<file path="config.mk">
export PLATFORM = asap7
export DESIGN_NAME = svc_rv_io_arb
export DESIGN_NICKNAME = d
export VERILOG_FILES = /design/src/rtl/svc_rv_io_arb_pkg.sv /design/src/rtl/svc_rv_io_arb_pick.sv /design/src/rtl/svc_rv_io_arb.sv
export SDC_FILE = /design/constraint.sdc
export NUM_CORES = 1
export LEC_CHECK = 0
export BUFFER_PORTS_ARGS = -buffer_cell BUFx2_ASAP7_75t_R
export CAP_MARGIN = 5
export CORE_AREA = 1 1 12.1 12.3
export CORNER = WC
export DETAILED_ROUTE_END_ITERATION = 7
export DIE_AREA = 0 0 13.1 13.3
export GPL_ROUTABILITY_DRIVEN = 0
export HOLD_SLACK_MARGIN = 3.0
export PLACE_DENSITY = 0.66
export SLEW_MARGIN = 20
export SYNTH_ARGS = -nofsm -noshare
export SYNTH_HDL_FRONTEND = slang
export SYNTH_SLANG_ARGS = --single-unit
</file>
<file path="constraint.sdc">
# times in ps, capacitances in fF
create_clock -name clk -period 415 [get_ports clk]
set_input_delay 83 -clock clk [delete_from_list [all_inputs] [get_ports clk]]
set_output_delay 83 -clock clk [all_outputs]
set_load 1 [all_outputs]
</file>
<file path="src/rtl/svc_rv_io_arb_pkg.sv">
// svc_rv_io_arb_pkg: shared constants and the rotate-and-find-first helper
// used by the svc_rv_io_arb request picker.
package svc_rv_io_arb_pkg;

  localparam int NR_MAX = 8;
  localparam int IDX_W  = $clog2(NR_MAX);

  typedef struct packed {
    logic             valid;
    logic [IDX_W-1:0] idx;
  } pick_t;

  // Scan the first nr request bits starting at start, wrapping at nr.
  function automatic pick_t rot_find_first(input logic [NR_MAX-1:0] req,
                                           input logic [IDX_W-1:0]  start,
                                           input int unsigned       nr);
    pick_t       res;
    int unsigned j;
    res = '0;
    for (int unsigned i = 0; i < NR_MAX; i++) begin
      j = start + i;
      if (j >= nr) j = j - nr;
      if (i < nr && !res.valid && req[j[IDX_W-1:0]]) begin
        res.valid = 1'b1;
        res.idx   = j[IDX_W-1:0];
      end
    end
    return res;
  endfunction

endpackage

</file>
<file path="src/rtl/svc_rv_io_arb_pick.sv">
// svc_rv_io_arb_pick: one-channel request picker. Round-robin with a grant
// pointer when SVC_RV_IO_ARB_RR_EN is defined, else fixed lowest-index priority.
module svc_rv_io_arb_pick
  import svc_rv_io_arb_pkg::*;
#(
  parameter int NR = 2
) (
  input  logic                  clk,
  input  logic                  rst,
  input  logic [NR-1:0]         req,
  input  logic                  en,
  output logic                  gnt_valid,
  output logic [$clog2(NR)-1:0] gnt_idx,
  output logic [NR-1:0]         gnt
);

  localparam int IW = $clog2(NR);

  pick_t            p;
  logic [IDX_W-1:0] start;

`ifdef SVC_RV_IO_ARB_RR_EN
  logic [IW-1:0] ptr;

  assign start = IDX_W'(ptr);

  // Pointer moves just past the winner; it holds while the channel is idle.
  always_ff @(posedge clk or posedge rst) begin
    if (rst) begin
      ptr <= '0;
    end else if (gnt_valid) begin
      ptr <= (gnt_idx == IW'(NR - 1)) ? '0 : gnt_idx + 1'b1;
    end
  end
`else
  logic unused_clk_rst;

  assign unused_clk_rst = clk ^ rst;
  assign start          = '0;
`endif

  assign p         = rot_find_first(NR_MAX'(req), start, NR);
  assign gnt_valid = en & p.valid;
  // Idle index falls back to requester 0 so downstream muxes never see X.
  assign gnt_idx   = gnt_valid ? IW'(p.idx) : '0;
  assign gnt       = gnt_valid ? (NR'(1) << gnt_idx) : '0;

endmodule

</file>
<file path="src/rtl/svc_rv_io_arb.sv">
// svc_rv_io_arb: shares one BRAM-style MMIO port between NR masters with
// independent read/write arbitration. Optional macro: SVC_RV_IO_ARB_RR_EN.
module svc_rv_io_arb
  import svc_rv_io_arb_pkg::*;
#(
  parameter int NR = 2,
  parameter int AW = 32,
  parameter int DW = 32
) (
  input  logic                 clk,
  input  logic                 rst,
  input  logic [NR-1:0]        m_rd_valid,
  output logic [NR-1:0]        m_rd_ready,
  input  logic [NR*AW-1:0]     m_rd_addr,
  output logic [NR-1:0]        m_rd_data_valid,
  output logic [DW-1:0]        m_rd_data,
  input  logic [NR-1:0]        m_wr_valid,
  output logic [NR-1:0]        m_wr_ready,
  input  logic [NR*AW-1:0]     m_wr_addr,
  input  logic [NR*DW-1:0]     m_wr_data,
  input  logic [NR*DW/8-1:0]   m_wr_strb,
  output logic                 io_ren,
  output logic [AW-1:0]        io_raddr,
  input  logic [DW-1:0]        io_rdata,
  output logic                 io_wen,
  output logic [AW-1:0]        io_waddr,
  output logic [DW-1:0]        io_wdata,
  output logic [DW/8-1:0]      io_wstrb
);

  localparam int IW = $clog2(NR);
  localparam int SW = DW / 8;

  logic          en;
  logic          rd_gv;
  logic          wr_gv;
  logic [IW-1:0] rd_idx;
  logic [IW-1:0] wr_idx;
  logic [NR-1:0] rd_gnt;
  logic [NR-1:0] wr_gnt;
  logic          rd_pend;
  logic [IW-1:0] rd_tag;

  // Grants are suppressed for the whole time reset is held.
  assign en = ~rst;

  svc_rv_io_arb_pick #(.NR(NR)) u_rd_pick (
    .clk       (clk),
    .rst       (rst),
    .req       (m_rd_valid),
    .en        (en),
    .gnt_valid (rd_gv),
    .gnt_idx   (rd_idx),
    .gnt       (rd_gnt)
  );

  svc_rv_io_arb_pick #(.NR(NR)) u_wr_pick (
    .clk       (clk),
    .rst       (rst),
    .req       (m_wr_valid),
    .en        (en),
    .gnt_valid (wr_gv),
    .gnt_idx   (wr_idx),
    .gnt       (wr_gnt)
  );

  assign m_rd_ready = rd_gnt;
  assign io_ren     = rd_gv;
  assign io_raddr   = m_rd_addr[rd_idx*AW +: AW];

  assign m_wr_ready = wr_gnt;
  assign io_wen     = wr_gv;
  assign io_waddr   = m_wr_addr[wr_idx*AW +: AW];
  assign io_wdata   = m_wr_data[wr_idx*DW +: DW];
  assign io_wstrb   = m_wr_strb[wr_idx*SW +: SW];

  // NOTE: non-blocking assignments make every register sample pre-edge values,
  // so tag and pending always describe the same accepted read.
  always_ff @(posedge clk or posedge rst) begin
    if (rst) begin
      rd_pend <= 1'b0;
      rd_tag  <= '0;
    end else begin
      rd_pend <= rd_gv;
      if (rd_gv) rd_tag <= rd_idx;
    end
  end

  assign m_rd_data_valid = rd_pend ? (NR'(1) << rd_tag) : '0;
  assign m_rd_data       = io_rdata;

endmodule

</file>
=== Word-level counts from Yosys, hierarchy flattened ===
Cells that the tools add are included.
W data, S select, Z words.

* Bits in registers: 2
* Bits of input ports: 238
* Output and inout port bits: 140
* Word-level logic and storage cells: 25

* Shifts and indexed selects: 7
* Muxes and demuxes: 9
* Bitwise logic cells: 3
* Reductions and logical operators: 4

{| class="wikitable"
|+ Operators with widths
! kind !! count
|-
| $shiftx A64 B7 Y32 || 3
|-
| $mux W4 || 4
|-
| $shiftx A8 B4 Y4 || 1
|-
| $mux W2 || 3
|-
| $shl A1 B1 Y2 const A || 3
|-
| $and A1 B1 Y1 || 2
|-
| $logic_and A1 B1 Y1 || 2
|-
| $logic_not A1 Y1 || 2
|-
| $mux W1 || 2
|-
| $not A1 Y1 || 1
|}

=== Logic depth before layout (Yosys ltp) ===
Gate-level depths: netlist of the first run.

* Word-level depth: 8
* Gate-level depth with buffers: 5
* Gate-level depth less buffers: 3

=== By module ===
Synthesis of the first run repeated with hierarchy kept, for this count alone.

* Cells, all modules: 273
* Area, all modules: 24.494 um^2

{| class="wikitable"
|+ Modules (own cells, without submodules)
! module !! times used !! cells an instance !! area each (um^2) !! sequential area each (um^2)
|-
| svc_rv_io_arb || 1 || 263 || 23.649 || 0.758
|-
| svc_rv_io_arb_pick || 2 || 5 || 0.423 || 0.000
|}

=== Worst setup path after synthesis of the first run ===
OpenSTA, ideal clock, no wires.

* Path kind: input to output
* From: input m_wr_valid[1]
* To: output io_wdata[22]
* Data arrival time: 253.8 ps
* Path slack: 78.2 ps
* Stages on the path: 5
* Path through: INVx1 -> OR3x2 -> BUFx6f -> BUFx12f -> AO21x2

* Longest elaborated chain between the ends: 5

{| class="wikitable"
|+ Ends and longest elaborated chain
! what !! line !! source
|-
| from (decl) || svc_rv_io_arb.sv:17 || <nowiki>input logic [NR-1:0] m_wr_valid,</nowiki>
|-
| $logic_and A1 B1 Y1 * || svc_rv_io_arb_pkg.sv:23 || <nowiki>if (i < nr && !res.valid && req[j[IDX_W-1:0]]) begin</nowiki>
|-
| $mux W4 * || svc_rv_io_arb_pkg.sv:23 ||
|-
| $and A1 B1 Y1 || svc_rv_io_arb_pick.sv:43 || <nowiki>assign gnt_valid = en & p.valid;</nowiki>
|-
| $mux W1 * || svc_rv_io_arb_pick.sv:45 || <nowiki>assign gnt_idx = gnt_valid ? IW'(p.idx) : '0;</nowiki>
|-
| $shiftx A64 B7 Y32 * || svc_rv_io_arb.sv:74 || <nowiki>assign io_wdata = m_wr_data[wr_idx*DW +: DW];</nowiki>
|-
| to (decl) || svc_rv_io_arb.sv:27 || <nowiki>output logic [DW-1:0] io_wdata,</nowiki>
|}

Every way passes the cells marked *; elsewhere a longest branch is shown, timed or not.

=== Worst setup path in the final report of the first run ===
* From: input rst
* To: output io_waddr[2]

* Longest elaborated chain between the ends: 4

{| class="wikitable"
|+ Ends and longest elaborated chain
! what !! line !! source
|-
| from (decl) || svc_rv_io_arb.sv:11 || <nowiki>input logic rst,</nowiki>
|-
| $not A1 Y1 || svc_rv_io_arb.sv:45 || <nowiki>assign en = ~rst;</nowiki>
|-
| $and A1 B1 Y1 || svc_rv_io_arb_pick.sv:43 ||
|-
| $mux W1 || svc_rv_io_arb_pick.sv:45 ||
|-
| $shiftx A64 B7 Y32 || svc_rv_io_arb.sv:73 || <nowiki>assign io_waddr = m_wr_addr[wr_idx*AW +: AW];</nowiki>
|-
| to (decl) || svc_rv_io_arb.sv:26 || <nowiki>output logic [AW-1:0] io_waddr,</nowiki>
|}

No other way between the ends.

==> results of run 1 <==
metal layers:
layer | GRT usage, % | part of all wire, %
M2 | 16.6 | 29
M3 | 14.9 | 38
M4 | 6.73 | 22
M5 | 5.16 | 10
M6 | 0.882 | 0.72
M7 | 0 | 0
critical path, delay by kind of cell:
family	cells	cell delay (ps)
buf+inv	3	116
simple gates	1	68
compound gates	1	42
synth_stat cells (all sizes together):
library cell  instances  share of area (%)
AO21                100                 33
AND4                100                 38
AND2                  3                1.2
INV                   8                1.4
OR3                   2               0.70
OA21                  3                1.1
DFFASRHQN             2                2.8
TIEHI                 1               0.16
BUF                  74                 21
NOR2                  2               0.65
logic make-up after synthesis:
family / after synthesis / synth area share (%)
and+or+nand+nor: 107 / 40.3
AOI/OAI and AO/OA: 103 / 34.0
DFF: 2 / 2.80
buffers and inverters: 82 / 22.8
other: 1 / 0.162
sequential cells by signal (all words and copies together) (netlist names):
| register | cells |
|---|---|
| rd_pend | 1 |
| rd_tag | 1 |
placed cells by master (no fill, tap or decap), types with 3 or more instances in the layout:
cell    count
AO21x2      9
BUFx2     317
INVx1       6
AND4x1    100
OA21x2      3
BUFx6f      7
AO21x1     91
BUFx4       3
BUFx3       7
final timing paths:
kind                                    start                  to  cells past startpoint
max in group asynchronous                 rst  rd_tag$_DFFE_PP0P_                      3
hold reg to reg            rd_tag$_DFFE_PP0P_  rd_tag$_DFFE_PP0P_                      2
setup / recovery                          rst         io_waddr[2]                      5
setup reg to reg           rd_tag$_DFFE_PP0P_  rd_tag$_DFFE_PP0P_                      2
min in group asynchronous                 rst   rd_pend$_DFF_PP0_                      3
hold / removal                  m_rd_valid[1]   rd_pend$_DFF_PP0_                      2
layout make-up:
type / instances / area (sq um)
clock buffer: 3 / 0.306
fill: 621 / 73.4
inverter: 8 / 0.394
multi-input combinational: 210 / 20.1
sequential: 2 / 0.758
tap: 82 / 2.39
tie: 2 / 0.0875
timing repair buffer: 333 / 25.2
where the power goes:
group | internal [mW] | switching, mW
sequential | 0.00400 | 0.000336
clock | 0.0100 | 0.00234
combinational | 0.0544 | 0.0360
timing repair:
| action | CTS | global route |
|---|---|---|
| resized for setup | 0 | 3 |
| setup endpoints to repair | 0 | 40 |
| setup buffers | 0 | 1 |
==> summary.md, run 1 <==
| Metric | Value |
|---|---|
| Antenna cells | `0` |
| M4 WL | `304 um` |
| I/O pins | `378` |
| CTS sink count | `2` |
| DR DRC count | `0` |
| Number of global-route vias before repair | `4179` |
| Reg2Reg Setup Slack | `231 ps` |
| Largest net degree at the start of global routing | `69` |
| Pwr Total | `108 uW` |
| Mean Syn Cell Area | `0.0916 sq um` |
| Post-synthesis sequential area ratio | `2.80%` |
| Fin crit period | `406 ps` |
| Final Worst Setup Slack | `9.49 ps` |
| Crit Path Max Fanout | `36` |
| Initial Util | `22.1%` |
| Worst EP required | `332 ps` |
| Clock Root Buffer | `BUFx4` |
| WL M3 | `529 um` |
| Most numerous cell on the critical path | `BUFx2` |
| Nets@finish | `798` |
| Cts hold-fix bufs | `0` |
| Critical path endpoint category | `primary output` |
| Die area | `174 sq um` |
| PortBufs | `313` |
| Die Ht | `13.3 um` |
| DR pass1 iterations | `4` |
| Max_cap viols | `0` |
| Core Region | `123 sq um` |
| Global Route Usage Sum | `8.76%` |
| DP Wirelength | `1200 um` |
| Setup WS pre-CTS | `4.27 ps` |
| Syn Inst Count | `295` |
| Max rail drop VDD | `1070 uV` |
| Num CTS Buffers | `3` |
| Crit Path Class | `in -> out` |
| Final Core Density | `40.1%` |
| Seq cells post-synth | `2` |
| Endpoints failing setup | `0` |
| Worst-Margin Slew | `117 ps` |
| Placed cell areas | `48.7 sq um` |
| Row count | `41` |
| GRT overflow | `0` |
| WL final | `1390 um` |
| Crit-path max cell delay | `68 ps` |
| ANT nets after route | `0` |
| Final setup TNS | `0 ps` |
| H-tree depth | `1` |
| Worst Clk Skew | `0 ps` |
| Final instance area | `49.2 sq um` |
| Routed len/inst | `2.18 um` |
| Crit start category | `input port` |
| Crit path DAT | `323 ps` |
| Wl on M2 | `403 um` |
| Critical-path top delay cell | `OR3x2` |
| Register clock-pin slew on the reported worst setup and hold paths | `13 ps` |
| Pwr dens | `2190 nW/um^2` |
| Clock Latency Late Sink | `61 ps` |
| Final Cycle Share | `97.7%` |
| Mapped Area | `27.0 sq um` |
| Die Wd | `13.1 um` |
| Area growth syn-to-layout | `81.9%` |
| Post-synth cell types | `17` |
| Share of layout cells above drive strength 1 | `63.4%` |
| Fin. Hold Viols | `0` |
| Final Non-Filler Cells | `640` |
| Leakage | `584 nW` |
| CP cell instances | `BUFx2 > OR3x2 > BUFx10 > AO21x1 > BUFx2` |
| Post-DR vias/cell | `6.76` |
| Hold slack | `65.4 ps` |
| Warnings from Yosys | `1` |
| First-pass GRT wire length | `2030 um` |
| Fmax | `2.47 GHz` |
| Status | `finished, final reports clean` |
| CTS tree | `built` |
| Clock Tree Buf Depth | `2` |
| Slew headroom | `63.5%` |
| Placed Cells | `636` |
| Hold Path Class | `in -> reg` |
| Pins Over Slew Limit | `0` |
| Routed via count | `4324` |
| Iter 0 DRT Violations | `27` |
| Unrepaired setup endpoints after global routing | `no` |
No activity file was read; power rests on OpenSTA's default activity.
==> run 2: changes to the inputs <==
- CORE_AREA: 1 1 12.1 12.3 -> 1 1 11.9 12.1
- DIE_AREA: 0 0 13.1 13.3 -> 0 0 12.9 13.1
- PLACE_DENSITY: 0.66 -> 0.65
- SYNTH_HIERARCHICAL: default -> 1
- SYNTH_MINIMUM_KEEP_SIZE: default -> 0
==> run 2 against run 1 <==
Against the previous run: utilization rose by 0.20 points; maximum frequency fell by 0.18%; global-route usage fell by 1.2 points; via count fell by 18%; routed wire length fell by 16%; clock power barely moved; clock skew did not move; highest routed layer unchanged; combinational power fell by 9.2%.
==> summary.md, run 2 <==
| Metric | Value |
|---|---|
| Die area | `169 sq um (-3.0%)` |
| Unrepaired setup endpoints after global routing | `no` |
| Nets@finish | `785 (-1.6%)` |
| Largest net degree at the start of global routing | `39 (-43%)` |
| Commonest non-fill, non-tap cell in the layout | `BUFx2` |
| WP buf/inv | `4 (+1)` |
| Pwr dens | `2100 nW/um^2 (-4.1%)` |
| DR DRC count | `0 (unchanged)` |
| Wl on M2 | `334 um (-17%)` |
| Leakage | `690 nW (+18%)` |
| Status | `finished, final reports clean` |
| Seq pwr share | `4.3% (+0.3 points)` |
| DR pass1 iterations | `2 (-2)` |
| Most frequent cell after synthesis | `AND2x2` |
| Clock Tree Buf Depth | `2 (unchanged)` |
| Cts hold-fix bufs | `0 (unchanged)` |
| Share of layout cells above drive strength 1 | `83.5% (+20 points)` |
| Post-synth cell types | `18 (+1)` |
| WL final | `1170 um (-16%)` |
| Post-DR vias/cell | `5.68 (-16%)` |
| Sw Pwr | `30.8 uW (-20%)` |
| Crit Path Class | `in -> out` |
| Final Worst Setup Slack | `8.74 ps (-0.751 ps)` |
| Row count | `40 (-2.4%)` |
| Mapped Area | `24.5 sq um (-9.4%)` |
| Crit-path max cell delay | `46 ps (-22 ps)` |
| CP startpoint | `rst` |
| Routed via count | `3552 (-18%)` |
| Fin. Hold Viols | `0 (unchanged)` |
| Fraction of registers with async set/reset | `100% (unchanged)` |
| Antenna cells | `0 (unchanged)` |
| Warnings from Yosys | `34 (+33)` |
| Most numerous cell on the critical path | `BUFx2` |
| Max_cap viols | `0 (unchanged)` |
| Worst-Margin Slew | `63.3 ps (-53.6 ps)` |
| GRT overflow | `0 (unchanged)` |
| Pins Over Slew Limit | `0 (unchanged)` |
| Die Ht | `13.1 um (-1.5%)` |
| Final setup TNS | `0 ps (unchanged)` |
| Hold Path Class | `in -> async` |
| I/O pins | `378 (unchanged)` |
| Max rail drop VDD | `750 uV (-30%)` |
| Crit start category | `input port` |
| Crit path DAT | `323 ps (about the same)` |
| CP cell instances | `BUFx2 > INVx2 > AND3x4 > BUFx12f > AND2x4 > AO21x2 > BUFx2` |
| Cell Int Power | `67.9 uW (-0.78%)` |
| First-pass GRT wire length | `1670 um (-18%)` |
| Crit Path Max Fanout | `38 (+5.6%)` |
| Synth area leaders | `AND2x2, AO21x1, BUFx2` |
| Mean Syn Cell Area | `0.0897 sq um (-2.1%)` |
| Register clock-pin slew on the reported worst setup and hold paths | `14 ps (about the same)` |
| Commonest cells in the netlist | `AND2x2, AO21x1, BUFx2` |
| Seq cells post-synth | `2 (unchanged)` |
| CTS sink count | `2 (unchanged)` |
| Share of the synthesized area in the top cell type | `36.1% (-1.7 points)` |
| Delay-heaviest family, CP | `buffers and inverters` |
| Biggest regs | `rd_pend x1, rd_tag x1` |
| CTS tree | `built` |
| Primary FF master, synth | `DFFASRHQNx1` |
| Fin crit period | `406 ps (+0.751 ps)` |
| Endpoints failing setup | `0 (unchanged)` |
| Syn Inst Count | `273 (-7.5%)` |
| PortBufs | `313 (unchanged)` |
| DP Wirelength | `1040 um (-13%)` |
| Num CTS Buffers | `3 (unchanged)` |
| Launch point of the worst reg-to-reg path | `rd_tag$_DFFE_PP0P_` |
| Critical path endpoint category | `primary output` |
| Core Region | `117 sq um (-4.3%)` |
| ANT nets after route | `0 (unchanged)` |
| Critical-path top delay cell | `AND3x4` |
| Post-synthesis sequential area ratio | `3.10% (+0.29 points)` |
| M4 WL | `305 um (+0.33%)` |
| Largest area contributor in the netlist | `AND2x2` |
| Logic gate share of total power | `83.2% (-1.3 points)` |
| Number of global-route vias before repair | `3558 (-15%)` |
| Area growth syn-to-layout | `93.0%` |
| Routed len/inst | `1.87 um (-14%)` |
| Clock power share | `12.5% (+1.0 points)` |
| Worst EP required | `332 ps (about the same)` |
| Switching share of power | `31.0% (-5.0 points)` |
| Most frequent cells in the layout | `BUFx2, AND2x2, AO21x1` |
| Iter 0 DRT Violations | `49 (+81%)` |
| Filler Cells Inserted | `599 (-3.5%)` |
| Worst Clk Skew | `0 ps (unchanged)` |
| Die Wd | `12.9 um (-1.5%)` |
| Setup WS pre-CTS | `-6.03 ps (-10.3 ps)` |
| Fmax | `2.46 GHz (-0.18%)` |
| Clock Latency Late Sink | `62 ps (about the same)` |
| Slew headroom | `80.2% (+17 points)` |
| Final Cycle Share | `97.9% (+0.18 points)` |
| Global Route Usage Sum | `7.58% (-1.2 points)` |
| Clock Root Buffer | `BUFx4` |
| H-tree depth | `1 (unchanged)` |
| WL M3 | `414 um (-22%)` |
| Initial Util | `20.9% (-1.2 points)` |
## run 2: through the flow
stage	hold WS [ps]	std cells	area (sq um)	util (%)	power [mW]
4_1_cts	64.2	625	46.8	39.9	0.0996
3_5_place_dp	117	622	46.3	39.5	0.0865
3_3_place_gp	117	622	46.3	39.5	0.0861
5_1_grt	60.2	625	47.3	40.3	0.104
2_1_floorplan	73.0	274	24.5	-	0.0436
6_report	57.7	625	47.3	40.3	0.0993
## run 2: worst reg2reg max path, delay by kind of cell, from the launching register on
| kind | cells | stage delay (ps) |
|---|---|---|
| compound gates | 1 | 36 |
| buf+inv | 1 | 30 |
| flops | 1 | 95 |
## run 2: final timing paths
kind,slack (ps),to,cells after the start
worst min-delay path,58,rd_tag$_DFFE_PP0P_,3
worst min register to register,117,rd_tag$_DFFE_PP0P_,2
min in group clk,68,rd_pend$_DFF_PP0_,2
max in group asynchronous,340,rd_pend$_DFF_PP0_,3
worst max-delay path,9,io_waddr[2],7
worst max register to register,224,rd_tag$_DFFE_PP0P_,2
## run 2: power groups by stage
stage	Sequential [mW]	Combinational [mW]	Clock, mW
3_5_place_dp	0.00438	0.0821	0
5_1_grt	0.00436	0.0867	0.0128
2_1_floorplan	0.00435	0.0393	0
3_3_place_gp	0.00437	0.0817	0
4_1_cts	0.00433	0.0827	0.0126
6_report	0.00432	0.0826	0.0124
## run 2: area by class of cell
cell class / instances / area (sq um) / area share, %
repair buffers: 322 / 24.2 / 51.1
multi-input cells: 210 / 19.3 / 40.8
well taps: 80 / 2.33 / 4.94
flip-flops and latches: 2 / 0.758 / 1.60
inverters: 6 / 0.335 / 0.709
clock buffers: 3 / 0.306 / 0.648
tie cells: 2 / 0.0875 / 0.185
## run 2: timing repair
item | in CTS | in global routing
setup endpoints to repair | 23 | 32
setup buffers | 0 | 0
resized for setup | 3 | 9
pin swaps | 0 | 4
## run 2: cells by family after synthesis
family | after synthesis | share of synthesized area (%)
other | 1 | 0.179
AO/OA/AOI/OAI | 103 | 38.1
buffers and inverters | 60 | 20.1
flip-flops | 2 | 3.10
AND/OR/NAND/NOR | 107 | 38.6
## run 2: routing by layer
layer  GRT usage [%]  part of all wire [%]
M4              8.01                    26
M2              13.3                    29
M7                 0                     0
M6              1.15                   1.3
M3              12.9                    36
M5              3.01                   8.2
==> run 3: changes to the inputs <==
- RECOVER_POWER: default -> 100
- TNS_END_PERCENT: default -> 100
==> run 3 against run 2 <==
Against the previous run: sequential cell count unchanged; critical path depth unchanged; clock power about the same; routed wire length about the same; utilization decreased by 0.099 points; hold slack about the same; first-iteration DRC count unchanged; clock skew unchanged; count of clock-buffer cells in the layout unchanged; sequential share of layout area about the same; die area unchanged; maximum frequency about the same; critical path type unchanged; largest cell class unchanged; highest routed layer unchanged.
==> summary.md, run 3 (synthesized netlist as in run 2, its figures left out) <==
| Metric | Value |
|---|---|
| WL final | `1170 um (about the same)` |
| Pins Over Slew Limit | `0 (unchanged)` |
| Clock power share | `12.5% (about the same)` |
| Commonest non-fill, non-tap cell in the layout | `BUFx2` |
| Placed cell areas | `46.3 sq um (unchanged)` |
| Die area | `169 sq um (unchanged)` |
| Initial Util | `20.9% (unchanged)` |
| CTS tree | `built` |
| First-pass GRT wire length | `1670 um (unchanged)` |
| Register clock-pin slew on the reported worst setup and hold paths | `14 ps (about the same)` |
| Row count | `40 (unchanged)` |
| Sw Pwr | `30.8 uW (about the same)` |
| DR DRC count | `0 (unchanged)` |
| Cell Int Power | `67.7 uW (-0.30%)` |
| Crit Path Class | `in -> out` |
| GRT overflow | `0 (unchanged)` |
| Status | `finished, final reports clean` |
| Fmax | `2.46 GHz (about the same)` |
| ANT nets after route | `0 (unchanged)` |
| Number of global-route vias before repair | `3558 (unchanged)` |
| Die Wd | `12.9 um (unchanged)` |
| Biggest regs | `rd_pend x1, rd_tag x1` |
| Fin crit period | `406 ps (+0.234 ps)` |
| WL M3 | `414 um (unchanged)` |
| Leakage | `687 nW (-0.48%)` |
| Worst Clk Skew | `0 ps (unchanged)` |
| Crit path DAT | `324 ps (about the same)` |
| Nets@finish | `785 (unchanged)` |
| Fin. Hold Viols | `0 (unchanged)` |
| Endpoints failing setup | `0 (unchanged)` |
| Share of layout cells above drive strength 1 | `83.5% (unchanged)` |
| Crit start category | `input port` |
| Hold Path Class | `in -> async` |
| Most frequent cells in the layout | `BUFx2, AND2x2, AO21x1` |
| CTS sink count | `2 (unchanged)` |
| Final Cycle Share | `98.0% (about the same)` |
| Logic gate share of total power | `83.2% (about the same)` |
| Seq pwr share | `4.4% (about the same)` |
| Clock Root Buffer | `BUFx4` |
| I/O pins | `378 (unchanged)` |
| Global Route Usage Sum | `7.58% (unchanged)` |
| Cts hold-fix bufs | `0 (unchanged)` |
| Worst EP required | `332 ps (about the same)` |
| M4 WL | `305 um (unchanged)` |
| Clock Latency Late Sink | `62 ps (about the same)` |
| Area growth syn-to-layout | `92.5%` |
| PortBufs | `313 (unchanged)` |
| H-tree depth | `1 (unchanged)` |
| Max_cap viols | `0 (unchanged)` |
| Launch point of the worst reg-to-reg path | `rd_tag$_DFFE_PP0P_` |
| Crit Path Max Fanout | `38 (unchanged)` |
| Max rail drop VDD | `750 uV (about the same)` |
| Worst R2R End | `rd_tag$_DFFE_PP0P_` |
| Post-CTS Setup Bufs | `0 (unchanged)` |
| Core Region | `117 sq um (unchanged)` |
| Die Ht | `13.1 um (unchanged)` |
| Pwr dens | `2100 nW/um^2 (about the same)` |
| Slew headroom | `75.7% (-4.5 points)` |
| Worst-Margin Slew | `77.8 ps (+14.5 ps)` |
| Iter 0 DRT Violations | `49 (unchanged)` |
| Reg2Reg Setup Slack | `224 ps (about the same)` |
| Antenna cells | `0 (unchanged)` |
| R2R depth | `2 (unchanged)` |
| Clock Tree Buf Depth | `2 (unchanged)` |
| Wl on M2 | `334 um (unchanged)` |
| Unrepaired setup endpoints after global routing | `no` |
| Routed len/inst | `1.87 um (about the same)` |
| Hold slack | `57.8 ps (+0.0476 ps)` |
| Largest net degree at the start of global routing | `39 (unchanged)` |
| Switching share of power | `31.0% (+0.054 points)` |
| Routed via count | `3549 (-0.084%)` |
| Final instance area | `47.2 sq um (-0.25%)` |
| Num CTS Buffers | `3 (unchanged)` |
| Post-DR vias/cell | `5.68 (about the same)` |
| Critical path endpoint category | `primary output` |
| DR pass1 iterations | `2 (unchanged)` |
| DP Wirelength | `1040 um (unchanged)` |
[run 3: cell count changes in the layout (fill, tap and decap cells not counted)]
cell    delta
BUFx10     -1
BUFx3      +1
[run 3: cell type report]
class                      instances  area [sq um]
sequential                         2         0.758
timing repair buffer             322          24.0
fill                             598          70.1
multi-input combinational        210          19.3
tap                               80          2.33
inverter                           6         0.335
tie                                2        0.0875
clock buffer                       3         0.306
[run 3: how the worst max path moves through the flow]
stage                     from      endpoint  slack (ps)  cells past startpoint
final                      rst   io_waddr[2]           9                      7
after global routing       rst  io_waddr[11]       0.001                      7
after CTS                  rst   io_waddr[2]           3                      7
after detailed placement   rst   io_wdata[1]          -6                      7
after global placement     rst   io_wdata[1]          -6                      7
after floorplan            rst  io_waddr[10]          10                      6
[run 3: worst max-delay path: stages]
cell and delay (ps):
BUFx2 22, INVx2 13, AND3x4 46, BUFx12f 34, AND2x4 42, AO21x2 38
BUFx2 30
[run 3: power by group through the flow]
stage	Sequential (mW)	Combinational, mW	Clock (mW)
after floorplan	0.00435	0.0393	0
after global placement	0.00437	0.0817	0
after detailed placement	0.00438	0.0821	0
after CTS	0.00433	0.0827	0.0126
after global routing	0.00436	0.0864	0.0128
final	0.00432	0.0824	0.0124
[run 3: per-layer routing]
layer / global-route usage [%] / vias up / part of all wire [%]
M7: 0 / - / 0
M6: 1.15 / 0 / 1.3
M5: 3.01 / 36 / 8.3
M4: 8.01 / 125 / 26
M3: 12.9 / 393 / 35
M2: 13.3 / 1590 / 29
M1: - / 1405 / -
[run 3: what timing repair did]
| item | in CTS | in global routing |
|---|---|---|
| setup endpoints to repair | 23 | 32 |
| pin swaps | 0 | 4 |
| gates resized for setup | 3 | 9 |
| endpoints found under the hold margin | 0 | 0 |
[run 3: per-stage QoR]
step | TNS (ps) | utilization (%) | total power, mW | worst slack, ps | std cells
after detailed placement | -41.0 | 39.5 | 0.0865 | -6.03 | 622
after global placement | -5.51 | 39.5 | 0.0861 | -5.51 | 622
after global routing | 0 | 40.2 | 0.104 | 0.000971 | 625
after CTS | 0 | 39.9 | 0.0996 | 3.26 | 625
final | 0 | 40.2 | 0.0991 | 8.50 | 625
after floorplan | 0 | - | 0.0436 | 9.94 | 274
